<file path="config.mk">
export PLATFORM = asap7
export DESIGN_NAME = mmio_io_ctrl_flat
export DESIGN_NICKNAME = d
export VERILOG_FILES = /design/src/rtl/mmio_io_ctrl_pkg.sv /design/src/rtl/mmio_io_ctrl_if.sv /design/src/rtl/mmio_io_ctrl_counter.sv /design/src/rtl/mmio_io_ctrl.sv /design/src/flat_wrapper.sv
export SDC_FILE = /design/constraint.sdc
export NUM_CORES = 1
export LEC_CHECK = 0
export ABC_AREA = 1
export BUFFER_PORTS_ARGS = -buffer_cell BUFx2_ASAP7_75t_R
export CAP_MARGIN = 10
export CORE_ASPECT_RATIO = 0.7
export CORE_MARGIN = 2
export CORE_UTILIZATION = 50
export CORNER = WC
export DETAILED_ROUTE_END_ITERATION = 8
export GPL_ROUTABILITY_DRIVEN = 0
export MAX_ROUTING_LAYER = M5
export PLACE_DENSITY = 0.74
export SYNTH_ARGS = -nofsm -noshare
export SYNTH_HDL_FRONTEND = slang
export SYNTH_SLANG_ARGS = --single-unit
export TNS_END_PERCENT = 1
</file>
<file path="constraint.sdc">
# times in ps, capacitances in fF
create_clock -name clk -period 490 [get_ports clk]
set_input_delay 98 -clock clk [delete_from_list [all_inputs] [get_ports clk]]
set_output_delay 98 -clock clk [all_outputs]
set_load 2 [all_outputs]
</file>
<file path="src/rtl/mmio_io_ctrl_pkg.sv">
// Shared constants for the MEM-stage I/O controller: region select, register
// word indices and the TX holding-register state encoding.
package mmio_pkg;

  localparam logic [3:0] IO_NIBBLE = 4'h8;

  localparam logic [5:0] ADDR_CTRL   = 6'h00;
  localparam logic [5:0] ADDR_RXDATA = 6'h01;
  localparam logic [5:0] ADDR_TXDATA = 6'h02;
  localparam logic [5:0] ADDR_CYCLES = 6'h04;
  localparam logic [5:0] ADDR_INSTRS = 6'h05;
  localparam logic [5:0] ADDR_CNTRST = 6'h06;

  localparam logic [0:0] TX_EMPTY = 1'b0;
  localparam logic [0:0] TX_FULL  = 1'b1;

  // Word index inside the I/O region; byte lane bits are ignored.
  function automatic logic [5:0] reg_idx(input logic [31:0] addr);
    return addr[7:2];
  endfunction

endpackage

</file>
<file path="src/rtl/mmio_io_ctrl_if.sv">
// CPU-side load/store bus plus the UART ready/valid ports of the I/O controller.
interface mmio_io_ctrl_if;
  logic [31:0] addr;
  logic        re;
  logic [3:0]  we;
  logic [31:0] din;
  logic [31:0] dout;
  logic        io_hit;
  logic [7:0]  uart_tx_data;
  logic        uart_tx_valid;
  logic        uart_tx_ready;
  logic [7:0]  uart_rx_data;
  logic        uart_rx_valid;
  logic        uart_rx_ready;

  modport master (
    output addr, re, we, din, uart_tx_ready, uart_rx_data, uart_rx_valid,
    input  dout, io_hit, uart_tx_data, uart_tx_valid, uart_rx_ready
  );

  modport slave (
    input  addr, re, we, din, uart_tx_ready, uart_rx_data, uart_rx_valid,
    output dout, io_hit, uart_tx_data, uart_tx_valid, uart_rx_ready
  );
endinterface

</file>
<file path="src/rtl/mmio_io_ctrl_counter.sv">
// Free-running wrap-around counter with enable and synchronous clear.
module io_counter #(
  parameter int WIDTH = 32
) (
  input  logic             clk,
  input  logic             rst,
  input  logic             clr,
  input  logic             en,
  output logic [WIDTH-1:0] q
);

  logic [WIDTH-1:0] cnt_reg;

  // Clear beats a same-cycle increment so a CNTRST store always reads back 0.
  always_ff @(posedge clk) begin
    if (rst || clr) begin
      cnt_reg <= '0;
    end else if (en) begin
      cnt_reg <= cnt_reg + 1'b1;
    end
  end

  assign q = cnt_reg;

endmodule

</file>
<file path="src/rtl/mmio_io_ctrl.sv">
// MEM-stage memory-mapped I/O: UART TX/RX ports plus cycle and retired-instruction
// counters, with one-cycle registered load data like dmem/bios.
module mmio_io_ctrl
  import mmio_pkg::*;
#(
  parameter logic [3:0] IO_NIBBLE = mmio_pkg::IO_NIBBLE,
  parameter int          CNT_WIDTH = 32
) (
  input  logic           clk,
  input  logic           rst,
  input  logic           inst_retire,
  mmio_io_ctrl_if.slave  bus
);

  logic [5:0]  idx;
  logic        rd_req;
  logic        wr_req;
  logic        tx_store;
  logic        tx_drain;
  logic        cnt_clr;
  logic [31:0] rd_data;
  logic [31:0] dout_reg;
  logic [0:0]  tx_state_reg, tx_state_next;
  logic [7:0]  tx_data_reg, tx_data_next;

  logic [CNT_WIDTH-1:0] cnt_q   [2];
  logic                 cnt_en  [2];
  logic [31:0]          cnt_ext [2];

  logic unused_bits;
  assign unused_bits = ^{bus.addr[27:8], bus.addr[1:0], bus.din[31:8]};

  assign idx        = reg_idx(bus.addr);
  assign bus.io_hit = (bus.addr[31:28] == IO_NIBBLE);
  assign rd_req     = bus.re && bus.io_hit;
  assign wr_req     = (|bus.we) && bus.io_hit;
  assign tx_store   = wr_req && (idx == ADDR_TXDATA) && bus.we[0];
  assign tx_drain   = (tx_state_reg == TX_FULL) && bus.uart_tx_ready;
  assign cnt_clr    = wr_req && (idx == ADDR_CNTRST);

  // Pop only when there is something to pop; the data is sampled this same cycle.
  assign bus.uart_rx_ready = rd_req && (idx == ADDR_RXDATA) && bus.uart_rx_valid;

  // Index 0 counts cycles, index 1 counts retired instructions.
  assign cnt_en[0] = 1'b1;
  assign cnt_en[1] = inst_retire;

  generate
    for (genvar gi = 0; gi < 2; gi++) begin : g_cnt
      io_counter #(.WIDTH(CNT_WIDTH)) u_cnt (
        .clk (clk),
        .rst (rst),
        .clr (cnt_clr),
        .en  (cnt_en[gi]),
        .q   (cnt_q[gi])
      );
      assign cnt_ext[gi] = 32'(cnt_q[gi]);
    end
  endgenerate

  always_comb begin
    rd_data = 32'h0;
    case (idx)
      ADDR_CTRL:   rd_data = {30'b0, bus.uart_rx_valid, tx_state_reg == TX_EMPTY};
      ADDR_RXDATA: rd_data = {24'b0, bus.uart_rx_data};
      ADDR_CYCLES: rd_data = cnt_ext[0];
      ADDR_INSTRS: rd_data = cnt_ext[1];
      default:     rd_data = 32'h0;
    endcase
  end

  always_ff @(posedge clk) begin
    if (rst) begin
      dout_reg <= 32'h0;
    end else if (rd_req) begin
      dout_reg <= rd_data;
    end
  end

  // A store is accepted when the slot is empty or is being drained this cycle.
  always_comb begin
    tx_state_next = tx_state_reg;
    tx_data_next  = tx_data_reg;
    if (tx_store && (tx_state_reg == TX_EMPTY || tx_drain)) begin
      tx_state_next = TX_FULL;
      tx_data_next  = bus.din[7:0];
    end else if (tx_drain) begin
      tx_state_next = TX_EMPTY;
    end
  end

  always_ff @(posedge clk) begin
    if (rst) begin
      tx_state_reg <= TX_EMPTY;
      tx_data_reg  <= 8'h0;
    end else begin
      tx_state_reg <= tx_state_next;
      tx_data_reg  <= tx_data_next;
    end
  end

  assign bus.dout          = dout_reg;
  assign bus.uart_tx_data  = tx_data_reg;
  assign bus.uart_tx_valid = (tx_state_reg == TX_FULL);

endmodule
</file>
<file path="src/flat_wrapper.sv">
// flat-port wrapper written by rule: the top's interface ports become plain ports
module mmio_io_ctrl_flat import mmio_pkg::*;
#(
  parameter logic [3:0] IO_NIBBLE = mmio_pkg::IO_NIBBLE,
  parameter int          CNT_WIDTH = 32
)
  (clk, rst, inst_retire, bus_addr, bus_re, bus_we, bus_din, bus_uart_tx_ready, bus_uart_rx_data, bus_uart_rx_valid, bus_dout, bus_io_hit, bus_uart_tx_data, bus_uart_tx_valid, bus_uart_rx_ready);
  mmio_io_ctrl_if bus_i ();
  input  logic clk;
  input  logic rst;
  input  logic inst_retire;
  input wire logic [$bits(bus_i.addr)-1:0] bus_addr;
  input wire logic [$bits(bus_i.re)-1:0] bus_re;
  input wire logic [$bits(bus_i.we)-1:0] bus_we;
  input wire logic [$bits(bus_i.din)-1:0] bus_din;
  input wire logic [$bits(bus_i.uart_tx_ready)-1:0] bus_uart_tx_ready;
  input wire logic [$bits(bus_i.uart_rx_data)-1:0] bus_uart_rx_data;
  input wire logic [$bits(bus_i.uart_rx_valid)-1:0] bus_uart_rx_valid;
  output wire logic [$bits(bus_i.dout)-1:0] bus_dout;
  output wire logic [$bits(bus_i.io_hit)-1:0] bus_io_hit;
  output wire logic [$bits(bus_i.uart_tx_data)-1:0] bus_uart_tx_data;
  output wire logic [$bits(bus_i.uart_tx_valid)-1:0] bus_uart_tx_valid;
  output wire logic [$bits(bus_i.uart_rx_ready)-1:0] bus_uart_rx_ready;
  assign bus_i.addr = bus_addr;
  assign bus_i.re = bus_re;
  assign bus_i.we = bus_we;
  assign bus_i.din = bus_din;
  assign bus_i.uart_tx_ready = bus_uart_tx_ready;
  assign bus_i.uart_rx_data = bus_uart_rx_data;
  assign bus_i.uart_rx_valid = bus_uart_rx_valid;
  assign bus_dout = bus_i.dout;
  assign bus_io_hit = bus_i.io_hit;
  assign bus_uart_tx_data = bus_i.uart_tx_data;
  assign bus_uart_tx_valid = bus_i.uart_tx_valid;
  assign bus_uart_rx_ready = bus_i.uart_rx_ready;
  mmio_io_ctrl #(.IO_NIBBLE(IO_NIBBLE), .CNT_WIDTH(CNT_WIDTH)) u_core (.clk(clk), .rst(rst), .inst_retire(inst_retire), .bus(bus_i));
endmodule
</file>
; ---- After elaboration in Yosys (flattened, before gate mapping)
; Index checks and enable logic that the tools add are counted.
[totals]
reg_bits = 105
mem_bits_ro = 0
latchBits = 0
mem_bits_rw = 0
wordCells = 31
memories = 0
[op_classes]
addsub = 2
shift = 0
multipliers = 0
div_mod_pow = 0
n_lt_le_gt_ge = 0
n_eq_ne = 6
muxes = 3
bitwise_logic = 1
n_reduce_logical = 14
[op_table]
columns = cell, n
row1 = one-hot mux 32 bit (4 select lines), 1
row2 = adder 32 x 1 -> 32 bit (second input constant), 2
row3 = equality test 6 x 3 -> 1 bit (second input constant), 3
row4 = logical AND 1 bit, 9
row5 = equality test 6 x 1 -> 1 bit (second input constant), 1
row6 = equality test 6 x 2 -> 1 bit (second input constant), 1
row7 = zero test 6 bit, 1
row8 = equality test 4 bit (second input constant), 1
row9 = OR reduction 4 bit, 1
row10 = logical OR 1 bit, 2
row11 = two-way mux 1 bit, 2
row12 = nonzero test 2 bit, 1
row13 = NOT 1 bit, 1

; ---- Longest topological paths before layout
; Gate-level depths: netlist of run 1.
[depth]
word_depth = 6
ltp_mapped = 9

; ---- Modules after synthesis
; From an unflattened synthesis of run 1, not the netlist that was laid out.
[hier_totals]
hier_cells = 856
area_unflattened_um2 = 106.099
[modules_own_cells]
columns = mod, area_each_um2, cells_each, instances, seq_area_each_um2
row1 = io_counter, 33.374, 278, 2, 9.331
row2 = mmio_io_ctrl, 39.351, 300, 1, 11.956

; ---- Worst setup path after synthesis of run 1
; Ideal clock, no wire load.
[synth_path]
path_type = input-to-output
from = input bus_addr[30]
to = output bus_uart_rx_ready
setup_slack_ps = 87.4
required_ps = 392.0
arrival_time_ps = 304.6
stages = 6
cell_sequence = NOR2x1 -> AND3x1 -> BUFx6f -> AND2x4 -> BUFx3 -> AND3x1
[synth_between]
elab_chain_cells = 4
[synth_lines]
columns = item, line
row1 = "start, declared", flat_wrapper.sv:12  ; input wire logic [$bits(bus_i.addr)-1:0] bus_addr;
row2 = equality test 4 bit, mmio_io_ctrl.sv:34  ; assign bus.io_hit = (bus.addr[31:28] == IO_NIBBLE);
row3 = via bus_io_hit, flat_wrapper.sv:20  ; output wire logic [$bits(bus_i.io_hit)-1:0] bus_io_hit;
row4 = logical AND 1 bit, mmio_io_ctrl.sv:35  ; assign rd_req = bus.re && bus.io_hit;
row5 = logical AND 1 bit (2 in series), mmio_io_ctrl.sv:42  ; assign bus.uart_rx_ready = rd_req && (idx == ADDR_RXDATA) && bus.uart_rx_valid;
row6 = "end, declared", flat_wrapper.sv:23  ; output wire logic [$bits(bus_i.uart_rx_ready)-1:0] bus_uart_rx_ready;
; The timed path passes the listed nets, and every way through them passes these cells.

; ---- Worst setup path in the final report of run 1
[layout_path]
from = register u_core.g_cnt[1].u_cnt.cnt_reg[0]
to = register u_core.g_cnt[1].u_cnt.cnt_reg[17]
[layout_between]
elab_chain_cells = 1
[layout_lines]
columns = item, line
row1 = "start, declared", mmio_io_ctrl_counter.sv:12  ; logic [WIDTH-1:0] cnt_reg;
row2 = "start signal, assigned", mmio_io_ctrl_counter.sv:19  ; cnt_reg <= cnt_reg + 1'b1;
row3 = adder 32 x 1 -> 32 bit, mmio_io_ctrl_counter.sv:19
; No other way between the ends.
; A chain may end at the register's enable or synchronous reset.

==> flow_summary.ini, run 1 <==
[sta]
grt_setup_unrepaired = no
max_freq_ghz = 2.367
worst-slew-pin-transition_ps = 247.4
hold_viol = 0
finalSetupViolations = 0
finalWorstPathRequiredPeriod_ps = 422.5
max_slew_headroom_pct = 22.69
setup_tns_ps = 0
slew_violations = 0
post-route-period-util_pct = 86.22
fin_skew_ps = 11.30

[worst_setup_path]
critPathArrivalTime_ps = 506
end_kind = flop
worstRegToRegCells = 8
crit_required_ps = 574
start_kind = flop
worstSetupPathType = flop to flop
crit-reg2reg-capture = u_core.g_cnt[1].u_cnt.q[17]$_SDFFE_PP0P_
worst_r2r_startpoint = u_core.g_cnt[1].u_cnt.q[0]$_SDFFE_PP0P_
worst-r2r-setup-slack_ps = 68
worst-path-max-fanout = 7

[run]
max-cap-violations = 0

[die]
die_width_um = 20.21
std_cell_rows = 41
chipHeight_um = 15.35
placeableCoreArea_sq_um = 178.7
die-area_sq_um = 310.2
start_util_pct = 51.47
pin_count = 125

[synthesis]
synthFlopType = DFFHQNx1_ASAP7_75t_R
yosys.cell_count.top_type = INVx1_ASAP7_75t_R
post_synth_num_cell_types = 36
avgSynthCellArea_sq_um = 0.1227
synth_area_leader_cell = DFFHQNx1_ASAP7_75t_R
async_flop_share_pct = 0
main_combinational_cell_family_by_area_after_synthesis = simple AND/OR/NAND/NOR gates
synthesis.yosys.warnings = 1
synth_top_cell_area_share_pct = 33.28
xor_xnor_share_of_the_synthesized_area_pct = 0.3487
post_synth_fa_ha_maj_area_fraction_pct = 0
yosys.area_share.simple_pct = 36.50
syn_inst = 750
synth_compound_gate_area_share_pct = 21.17
ys_ff_latch = 105
yosys-top-cells-count = INVx1_ASAP7_75t_R, DFFHQNx1_ASAP7_75t_R, NAND2x1_ASAP7_75t_R
ys_seq_area_share_pct = 33.28
synth_area_sq_um = 92.00
synthesis.nets = 832
synth.top_cells.by_area = DFFHQNx1_ASAP7_75t_R, NAND2x1_ASAP7_75t_R, NOR2x1_ASAP7_75t_R

[hold_path]
hold_path_depth = 3
hold-path-endpoint = u_core.bus.uart_tx_data[1]$_SDFFE_PP0P_
holdCritStartpoint = bus_din[1]
hp-class = primary input to flop

[clock_tree]
worst_skew_pair.late_latency_ps = 106
cts_setup_buffers = 0
htreeDepth = 3
tritoncts.num_buffers = 9
cts_tree = done
cts-root-to-sink-buffers = 2
cts-resized-gates = 0
clk_root_buffer_cell = BUFx4_ASAP7_75t_R
clock-sinks = 105
cts_hold_buf = 0
clk_pin_slew_worst_paths_ps = 57

[grt]
first_global_vias = 6083
largest_net_degree_at_the_start_of_global_routing = 39
grt_use_total_pct = 9.993
grt_first_pass_wirelength_um = 3068
global_route_congestion_overflow_total = 0

[power_and_ir_drop]
combPwrFrac_pct = 7.1
power.sequential.fraction_pct = 58.8
p_sw_uw = 96.77
power.leakage_uw = 1.206
p_clk_share_pct = 34.1
power_per_cell_area_nw_per_um2 = 3432
switching_share_pct = 28.03
ir_worst_vdd_mv = 1.777
int_power_uw = 247.3

[route]
m3_wirelength_um = 899
drt_pass1_iterations = 4
route.vias.total = 6407
m2_length_um = 797
m4RoutedLength_um = 151
drc = 0
drt_iter0_markers = 154
wl_um = 1947
post_drt_wl_per_cell_um = 2.133
drtAntennaViolNets = 0
avgViaCountPerCell = 7.018

[placement]
port_buf_inserts = 78
hpwl_after_detailed_placement_um = 1569

[layout]
design.final.nets = 908
num-fill-cells = 924
layout-area-overhead-vs-synth_pct = 9.350
largest_reg_flops = 64
multiInputGateArea_sq_um = 53.38
num_antenna_cells = 0
post_route_cells_drive_above_1_share_pct = 26.11
final_core_utilization_pct = 56.29
layout.area.seq_sq_um = 30.62

[outcome]
outcome = complete, no violations
-- power groups by stage --
stage / clock [uW] / combinational (uW) / sequential, uW
2_1_floorplan: 0 / 18.6 / 211
3_3_place_gp: 0 / 24.1 / 212
3_5_place_dp: 0 / 24.4 / 212
4_1_cts: 119 / 24.5 / 203
5_1_grt: 125 / 25.5 / 203
6_report: 118 / 24.4 / 203
-- metal layers --
metal,GRT usage [%],part of all wire [%]
M7,-,0
M6,-,0
M5,2.670,5.0
M4,2.103,7.8
M3,14.74,46
M2,17.85,41
-- metrics by stage --
stage / worst slack, ps / area, sq um / hold slack [ps] / std cells / power [uW]
5_1_grt: 55.20 / 100.6 / 11.09 / 913 / 353.6
3_5_place_dp: 60.25 / 98.05 / 98.34 / 897 / 236.2
6_report: 67.53 / 100.6 / 18.57 / 913 / 345.2
2_1_floorplan: 87.41 / 92.00 / 95.13 / 750 / 230.1
3_3_place_gp: 62.22 / 98.05 / 98.23 / 897 / 235.9
4_1_cts: 67.51 / 100.6 / 16.65 / 913 / 346.4
-- cell families (layout without fill, tap and decap cells) --
group / after synthesis / after routing
AND/OR/NAND/NOR: 339 / 339
XOR/XNOR: 2 / 2
buffers and inverters: 136 / 217
flip-flops: 105 / 105
AO/OA/AOI/OAI: 168 / 168
-- worst max-delay path: stages (launching register included) --
cell and delay, ps:
DFFHQNx1_ASAP7_75t_R 117, NOR2x2_ASAP7_75t_R 54, NAND2x2_ASAP7_75t_R 46, NOR2x2_ASAP7_75t_R 36, AND2x4_ASAP7_75t_R 48, NAND2x2_ASAP7_75t_R 26
NOR2x2_ASAP7_75t_R 21, AND2x2_ASAP7_75t_R 38, NOR2x2_ASAP7_75t_R 15
-- cell usage in the layout, fill, tap and decap left out, types with 14 or more instances in the layout --
cell	netlist	routed
AO21x1_ASAP7_75t_R	42	42
OAI21x1_ASAP7_75t_R	25	25
NOR2x2_ASAP7_75t_R	20	20
BUFx2_ASAP7_75t_R	7	84
AOI22x1_ASAP7_75t_R	14	14
NAND2x1_ASAP7_75t_R	89	89
INVx1_ASAP7_75t_R	109	109
AND2x2_ASAP7_75t_R	41	41
AOI21x1_ASAP7_75t_R	52	52
AND3x1_ASAP7_75t_R	49	49
NAND3x1_ASAP7_75t_R	15	15
OA22x2_ASAP7_75t_R	14	14
DFFHQNx1_ASAP7_75t_R	105	105
NOR2x1_ASAP7_75t_R	84	84
-- worst max-delay path by stage --
stage / start / to / slack, ps
final: u_core.g_cnt[1].u_cnt.q[0]$_SDFFE_PP0P_ / u_core.g_cnt[1].u_cnt.q[17]$_SDFFE_PP0P_ / 68
after global routing: u_core.g_cnt[1].u_cnt.q[0]$_SDFFE_PP0P_ / u_core.g_cnt[1].u_cnt.q[17]$_SDFFE_PP0P_ / 55
after CTS: u_core.g_cnt[1].u_cnt.q[0]$_SDFFE_PP0P_ / u_core.g_cnt[1].u_cnt.q[17]$_SDFFE_PP0P_ / 68
after detailed placement: bus_we[0] / u_core.g_cnt[0].u_cnt.q[3]$_SDFF_PP0_ / 60
after global placement: bus_we[0] / u_core.g_cnt[0].u_cnt.q[11]$_SDFF_PP0_ / 62
after floorplan: bus_addr[30] / bus_uart_rx_ready / 87
-- cell type report --
class | count | share of cell area [%]
clock inverters | 7 | 1.623
well taps | 82 | 2.377
repair buffers | 89 | 6.638
clock buffers | 9 | 0.9130
multi-input cells | 509 | 53.06
flip-flops and latches | 105 | 30.43
inverters | 112 | 4.957
Note: power is estimated with default switching activity, not from simulation.
==> run 2: changes to the inputs <==
--- a/config.mk
+++ b/config.mk
@@ -8,14 +8,16 @@
 export ABC_AREA = 1
 export BUFFER_PORTS_ARGS = -buffer_cell BUFx2_ASAP7_75t_R
 export CAP_MARGIN = 10
+export CELL_PAD_IN_SITES_DETAIL_PLACEMENT = 0
+export CELL_PAD_IN_SITES_GLOBAL_PLACEMENT = 1
 export CORE_ASPECT_RATIO = 0.7
 export CORE_MARGIN = 2
-export CORE_UTILIZATION = 50
+export CORE_UTILIZATION = 45
 export CORNER = WC
 export DETAILED_ROUTE_END_ITERATION = 8
 export GPL_ROUTABILITY_DRIVEN = 0
 export MAX_ROUTING_LAYER = M5
-export PLACE_DENSITY = 0.74
+export PLACE_DENSITY_LB_ADDON = 0.1
 export SYNTH_ARGS = -nofsm -noshare
 export SYNTH_HDL_FRONTEND = slang
 export SYNTH_SLANG_ARGS = --single-unit
==> run 2 against run 1 <==
Compared with the run above: clock power grew 25%; first-iteration DRC count shrank 14%; register-to-register slack gained 3 ps; count of clock-buffer cells in the layout rose by 3; largest power group unchanged; via count is 0.66% higher.
==> flow_summary.ini, run 2 (synthesis results as in run 1) <==
[outcome]
outcome = complete, no violations

[worst_setup_path]
end_kind = output pin
worstRegToRegCells = 8
worstSetupPathType = primary input to output pin
crit-reg2reg-capture = u_core.g_cnt[1].u_cnt.q[17]$_SDFFE_PP0P_
start_kind = primary input
worst-r2r-setup-slack_ps = 70
critPathArrivalTime_ps = 323
worst_r2r_startpoint = u_core.g_cnt[1].u_cnt.q[0]$_SDFFE_PP0P_
crit_required_ps = 392
worst-path-max-fanout = 7

[layout]
mostFrequentLayoutCell = INVx1_ASAP7_75t_R
layout.cells.most_common_list = INVx1_ASAP7_75t_R, DFFHQNx1_ASAP7_75t_R, NAND2x1_ASAP7_75t_R
design.final.nets = 909
num-fill-cells = 1090
num_antenna_cells = 0
post_route_cells_drive_above_1_share_pct = 26.02
layout-area-overhead-vs-synth_pct = 9.810
largest_reg_flops = 64

[run]
max-cap-violations = 0

[placement]
hpwl_after_detailed_placement_um = 1658
port_buf_inserts = 78

[sta]
worst-slew-pin-transition_ps = 262.9
finalSetupViolations = 0
post-route-period-util_pct = 85.93
fin_skew_ps = 9.059
max_freq_ghz = 2.375
finalWorstPathRequiredPeriod_ps = 421.0
max_slew_headroom_pct = 17.86
setup_tns_ps = 0
hold_viol = 0
slew_violations = 0
grt_setup_unrepaired = no

[clock_tree]
cts-root-to-sink-buffers = 2
htreeDepth = 3
worst_skew_pair.late_latency_ps = 102
cts_setup_buffers = 0
clk_root_buffer_cell = BUFx4_ASAP7_75t_R
cts_hold_buf = 0
clk_pin_slew_worst_paths_ps = 48
cts-resized-gates = 0
cts_tree = done
clock-sinks = 105
tritoncts.num_buffers = 9

[die]
placeableCoreArea_sq_um = 197.5
die-area_sq_um = 336.6
std_cell_rows = 43
die_width_um = 21.09
pin_count = 125
start_util_pct = 46.59
chipHeight_um = 15.96

[route]
m2_length_um = 933
drt_pass1_iterations = 4
wl_um = 2094
routed.top_layer = M5
drt_iter0_markers = 132
drc = 0
avgViaCountPerCell = 7.040
m4RoutedLength_um = 145
route.vias.total = 6449
drtAntennaViolNets = 0
post_drt_wl_per_cell_um = 2.286
m3_wirelength_um = 914

[power_and_ir_drop]
ir_worst_vdd_mv = 2.124
power.leakage_uw = 1.227
power_per_cell_area_nw_per_um2 = 3717
finalPower_uw = 375.5

[hold_path]
hold-path-endpoint = u_core.bus.dout[2]$_SDFFE_PP0P_
hp-class = primary input to flop
holdCritStartpoint = bus_uart_rx_data[2]
hold_path_depth = 3

[grt]
grt_use_total_pct = 9.795
grt_first_pass_wirelength_um = 3201
largest_net_degree_at_the_start_of_global_routing = 39
first_global_vias = 6019
global_route_congestion_overflow_total = 0
## run 2: changes by cell type in the layout (fill, tap and decap cells not counted), sizes merged
cell / previous run / this run
CKINVDC: 4 / 1
INV: 115 / 113
BUF: 98 / 102
## run 2: final cells by class
type | instances | area [sq um] | share of cell area (%)
clock inverter | 2 | 0.4666 | 0.4618
sequential | 105 | 30.62 | 30.31
multi-input combinational | 509 | 53.38 | 52.84
clock buffer | 12 | 2.231 | 2.208
tap | 86 | 2.508 | 2.482
timing repair buffer | 90 | 6.838 | 6.769
inverter | 112 | 4.986 | 4.936
## run 2: per-stage QoR
step / setup WS (ps) / util (%) / cells / cell area [sq um] / hold slack [ps]
2_1_floorplan: 87.41 / - / 750 / 92.00 / 95.13
3_3_place_gp: 57.39 / 49.79 / 902 / 98.33 / 97.99
3_5_place_dp: 54.75 / 49.79 / 902 / 98.33 / 98.25
4_1_cts: 64.58 / 51.16 / 916 / 101.0 / 21.88
5_1_grt: 50.76 / 51.16 / 916 / 101.0 / 18.50
6_report: 68.96 / 51.16 / 916 / 101.0 / 25.89
## run 2: where the power goes
part | total (uW) | switching, uW | internal, uW
Clock | 148 | 71.0 | 76.9
Sequential | 203 | 1.72 | 201
Combinational | 24.7 | 14.3 | 9.45
Total | 376 | 87.1 | 287
## run 2: routing by layer
layer	vias to the layer above	track usage, %
M6	0	-
M5	0	2.467
M7	-	-
M4	84	2.350
M1	2573	-
M2	3489	18.82
M3	303	13.28
## run 2: worst max-delay path, cell delays in order
cell	delay, ps
BUFx2_ASAP7_75t_R	25
NOR2x1_ASAP7_75t_R	16
AND3x1_ASAP7_75t_R	59
AND2x4_ASAP7_75t_R	50
AND3x1_ASAP7_75t_R	40
BUFx2_ASAP7_75t_R	34
## run 2: worst max-delay path by stage
stage | slack (ps) | endpoint | cells past startpoint | from
4_1_cts | 65 | bus_uart_rx_ready | 6 | bus_addr[30]
6_report | 69 | bus_uart_rx_ready | 6 | bus_addr[30]
3_3_place_gp | 57 | u_core.bus.dout[0]$_SDFFE_PP0P_ | 7 | bus_addr[30]
5_1_grt | 51 | u_core.g_cnt[1].u_cnt.q[17]$_SDFFE_PP0P_ | 8 | u_core.g_cnt[1].u_cnt.q[0]$_SDFFE_PP0P_
2_1_floorplan | 87 | bus_uart_rx_ready | 6 | bus_addr[30]
3_5_place_dp | 55 | u_core.bus.dout[0]$_SDFFE_PP0P_ | 7 | bus_addr[30]
==> run 3: changes to the inputs <==
--- a/config.mk
+++ b/config.mk
@@ -5,14 +5,14 @@
 export SDC_FILE = /design/constraint.sdc
 export NUM_CORES = 1
 export LEC_CHECK = 0
-export ABC_AREA = 1
+export ABC_AREA = 0
 export BUFFER_PORTS_ARGS = -buffer_cell BUFx2_ASAP7_75t_R
 export CAP_MARGIN = 10
 export CELL_PAD_IN_SITES_DETAIL_PLACEMENT = 0
 export CELL_PAD_IN_SITES_GLOBAL_PLACEMENT = 1
 export CORE_ASPECT_RATIO = 0.7
 export CORE_MARGIN = 2
-export CORE_UTILIZATION = 45
+export CORE_UTILIZATION = 43
 export CORNER = WC
 export DETAILED_ROUTE_END_ITERATION = 8
 export GPL_ROUTABILITY_DRIVEN = 0
==> run 3 against run 2 <==
Compared with the run above: worst hold slack got worse by 13 ps; combinational power fell by 12%; maximum frequency shrank 10%; design area is 16% lower; clock power down 20%; synthesized area fell by 18%; wire length down 26%; critical endpoint is now u_core.g_cnt[0].u_cnt.q[29]$_SDFF_PP0_; largest cell class unchanged; largest power group unchanged.
==> flow_summary.ini, run 3 <==
[layout]
num_antenna_cells = 0
layout-area-overhead-vs-synth_pct = 11.85
layout.area.seq_sq_um = 30.62
post_route_cells_drive_above_1_share_pct = 43.97
final_core_utilization_pct = 49.70
mostFrequentLayoutCell = BUFx2_ASAP7_75t_R
layout.cells.most_common_list = BUFx2_ASAP7_75t_R, DFFHQNx1_ASAP7_75t_R, NAND2x1_ASAP7_75t_R
num-fill-cells = 877
largest_reg_flops = 64
design.final.nets = 732
multiInputGateArea_sq_um = 37.12

[grt]
first_global_vias = 4910
largest_net_degree_at_the_start_of_global_routing = 53
grt_use_total_pct = 8.117
grt_first_pass_wirelength_um = 2440
global_route_congestion_overflow_total = 0

[clock_tree]
clk_pin_slew_worst_paths_ps = 46
cts_setup_buffers = 0
clk_root_buffer_cell = BUFx4_ASAP7_75t_R
cts_tree = done
worst_skew_pair.late_latency_ps = 101
tritoncts.num_buffers = 9
clock-sinks = 105
cts-root-to-sink-buffers = 2
cts_hold_buf = 0
cts-resized-gates = 0
htreeDepth = 3

[synthesis]
synth_area_leader_cell = DFFHQNx1_ASAP7_75t_R
avgSynthCellArea_sq_um = 0.1300
yosys-top-cells-count = DFFHQNx1_ASAP7_75t_R, BUFx2_ASAP7_75t_R, NAND2x1_ASAP7_75t_R
synthesis.nets = 664
synth_top_cell_area_share_pct = 40.46
synth.top_cells.by_area = DFFHQNx1_ASAP7_75t_R, NAND2x1_ASAP7_75t_R, BUFx2_ASAP7_75t_R
synthFlopType = DFFHQNx1_ASAP7_75t_R
syn_inst = 582
synth_area_sq_um = 75.67
synthesis.yosys.warnings = 1
post_synth_num_cell_types = 27
async_flop_share_pct = 0
ys_seq_area_share_pct = 40.46
ys_ff_latch = 105
yosys.cell_count.top_type = DFFHQNx1_ASAP7_75t_R

[power_and_ir_drop]
power.leakage_uw = 1.124
ir_worst_vdd_mv = 2.020
power_per_cell_area_nw_per_um2 = 4038

[worst_setup_path]
critPathArrivalTime_ps = 547
worst-path-max-fanout = 4
end_kind = flop
worst_r2r_startpoint = u_core.g_cnt[0].u_cnt.q[3]$_SDFF_PP0_
start_kind = flop
peak_per_stage_delay_on_the_critical_path_ps = 98
cp_slowest_cell = OR5x1_ASAP7_75t_R
crit-reg2reg-capture = u_core.g_cnt[0].u_cnt.q[29]$_SDFF_PP0_
worstSetupPathType = flop to flop
worstSetupStartpoint = u_core.g_cnt[0].u_cnt.q[3]$_SDFF_PP0_
setup.worst_path.end = u_core.g_cnt[0].u_cnt.q[29]$_SDFF_PP0_
crit_required_ps = 567
cp_cell_sequence = OR5x1, OR4x1, OR4x1, OR5x1, AOI21x1
timing.critical_path.depth = 5
worst-r2r-setup-slack_ps = 20
worstRegToRegCells = 5
path_buf_inv = 0
timing.critical_path.max_delay_family = simple AND/OR/NAND/NOR gates

[route]
drt_iter0_markers = 142
avgViaCountPerCell = 7.148
m2_length_um = 686
drc = 0
drt_pass1_iterations = 4
drtAntennaViolNets = 0
routed.top_layer = M5
m3_wirelength_um = 666
route.vias.total = 5254
wl_um = 1545
m4RoutedLength_um = 102
post_drt_wl_per_cell_um = 2.102

[sta]
grt_setup_unrepaired = no
fin_skew_ps = 8.124
worst-slew-pin-transition_ps = 146.6
finalSetupViolations = 0
max_freq_ghz = 2.128
hold_viol = 0
post-route-period-util_pct = 95.90
max_slew_headroom_pct = 54.19
setup_tns_ps = 0
slew_violations = 0
finalWorstPathRequiredPeriod_ps = 469.9

[die]
placeableCoreArea_sq_um = 170.3
chipHeight_um = 15.10
start_util_pct = 44.43
die_width_um = 19.86
pin_count = 125
std_cell_rows = 40
die-area_sq_um = 299.8

[hold_path]
hold_path_depth = 2
hp-class = primary input to flop

[outcome]
outcome = complete, no violations

[placement]
port_buf_inserts = 78
hpwl_after_detailed_placement_um = 1156

[run]
max-cap-violations = 0
run 3: power breakdown:
group	internal (uW)	switching, uW
logic	9.87	11.1
clock network	49.8	68.1
registers	201	0.738
total	261	79.9
run 3: area by class of cell:
class / count / area share [%]
timing repair buffer: 130 / 11.73
multi-input combinational: 346 / 43.86
clock inverter: 4 / 0.6718
sequential: 105 / 36.18
inverter: 58 / 2.997
clock buffer: 12 / 1.809
tap: 80 / 2.756
run 3: logic make-up (layout without fill, tap and decap cells):
logic type	count (synthesis)	in the layout	share of synthesized area, %
simple gates	224	224	27.40
buf+inv	131	204	10.48
flops	105	105	40.46
compound gates	96	96	16.15
xor+xnor	26	26	5.511
run 3: layer usage:
metal,track usage (%),vias to the layer above
M1,-,2119
M2,15.15,2826
M3,11.05,242
M4,1.904,67
M5,2.537,0
M6,-,0
M7,-,-
run 3: stage by stage:
step | total power (uW) | setup WS (ps) | instance area [sq um] | std cells | hold slack, ps
CTS | 344.8 | 23.11 | 84.64 | 735 | 9.233
floorplan | 225.8 | 5.668 | 75.67 | 582 | 80.69
detailed placement | 232.9 | 27.36 | 82.54 | 719 | 87.04
global route | 351.0 | 11.45 | 84.64 | 735 | 4.194
global placement | 232.8 | 29.99 | 82.54 | 719 | 86.31
finish | 341.8 | 20.09 | 84.64 | 735 | 12.41
run 3: how the worst min path moves through the flow:
stage	from	endpoint	slack, ps
global placement	u_core.g_cnt[0].u_cnt.q[29]$_SDFF_PP0_	u_core.g_cnt[0].u_cnt.q[29]$_SDFF_PP0_	86
global route	rst	u_core.bus.uart_tx_valid$_SDFFE_PP0P_	4
CTS	rst	u_core.bus.uart_tx_valid$_SDFFE_PP0P_	9
floorplan	u_core.g_cnt[0].u_cnt.q[29]$_SDFF_PP0_	u_core.g_cnt[0].u_cnt.q[29]$_SDFF_PP0_	81
detailed placement	u_core.g_cnt[0].u_cnt.q[29]$_SDFF_PP0_	u_core.g_cnt[0].u_cnt.q[29]$_SDFF_PP0_	87
finish	rst	u_core.bus.uart_tx_valid$_SDFFE_PP0P_	12
run 3: worst register-to-register path, stage by stage (launching register included):
cell,delay [ps]
DFFHQNx1_ASAP7_75t_R,88
OR5x1_ASAP7_75t_R,98
OR4x1_ASAP7_75t_R,83
OR4x1_ASAP7_75t_R,72
OR5x1_ASAP7_75t_R,85
AOI21x1_ASAP7_75t_R,22
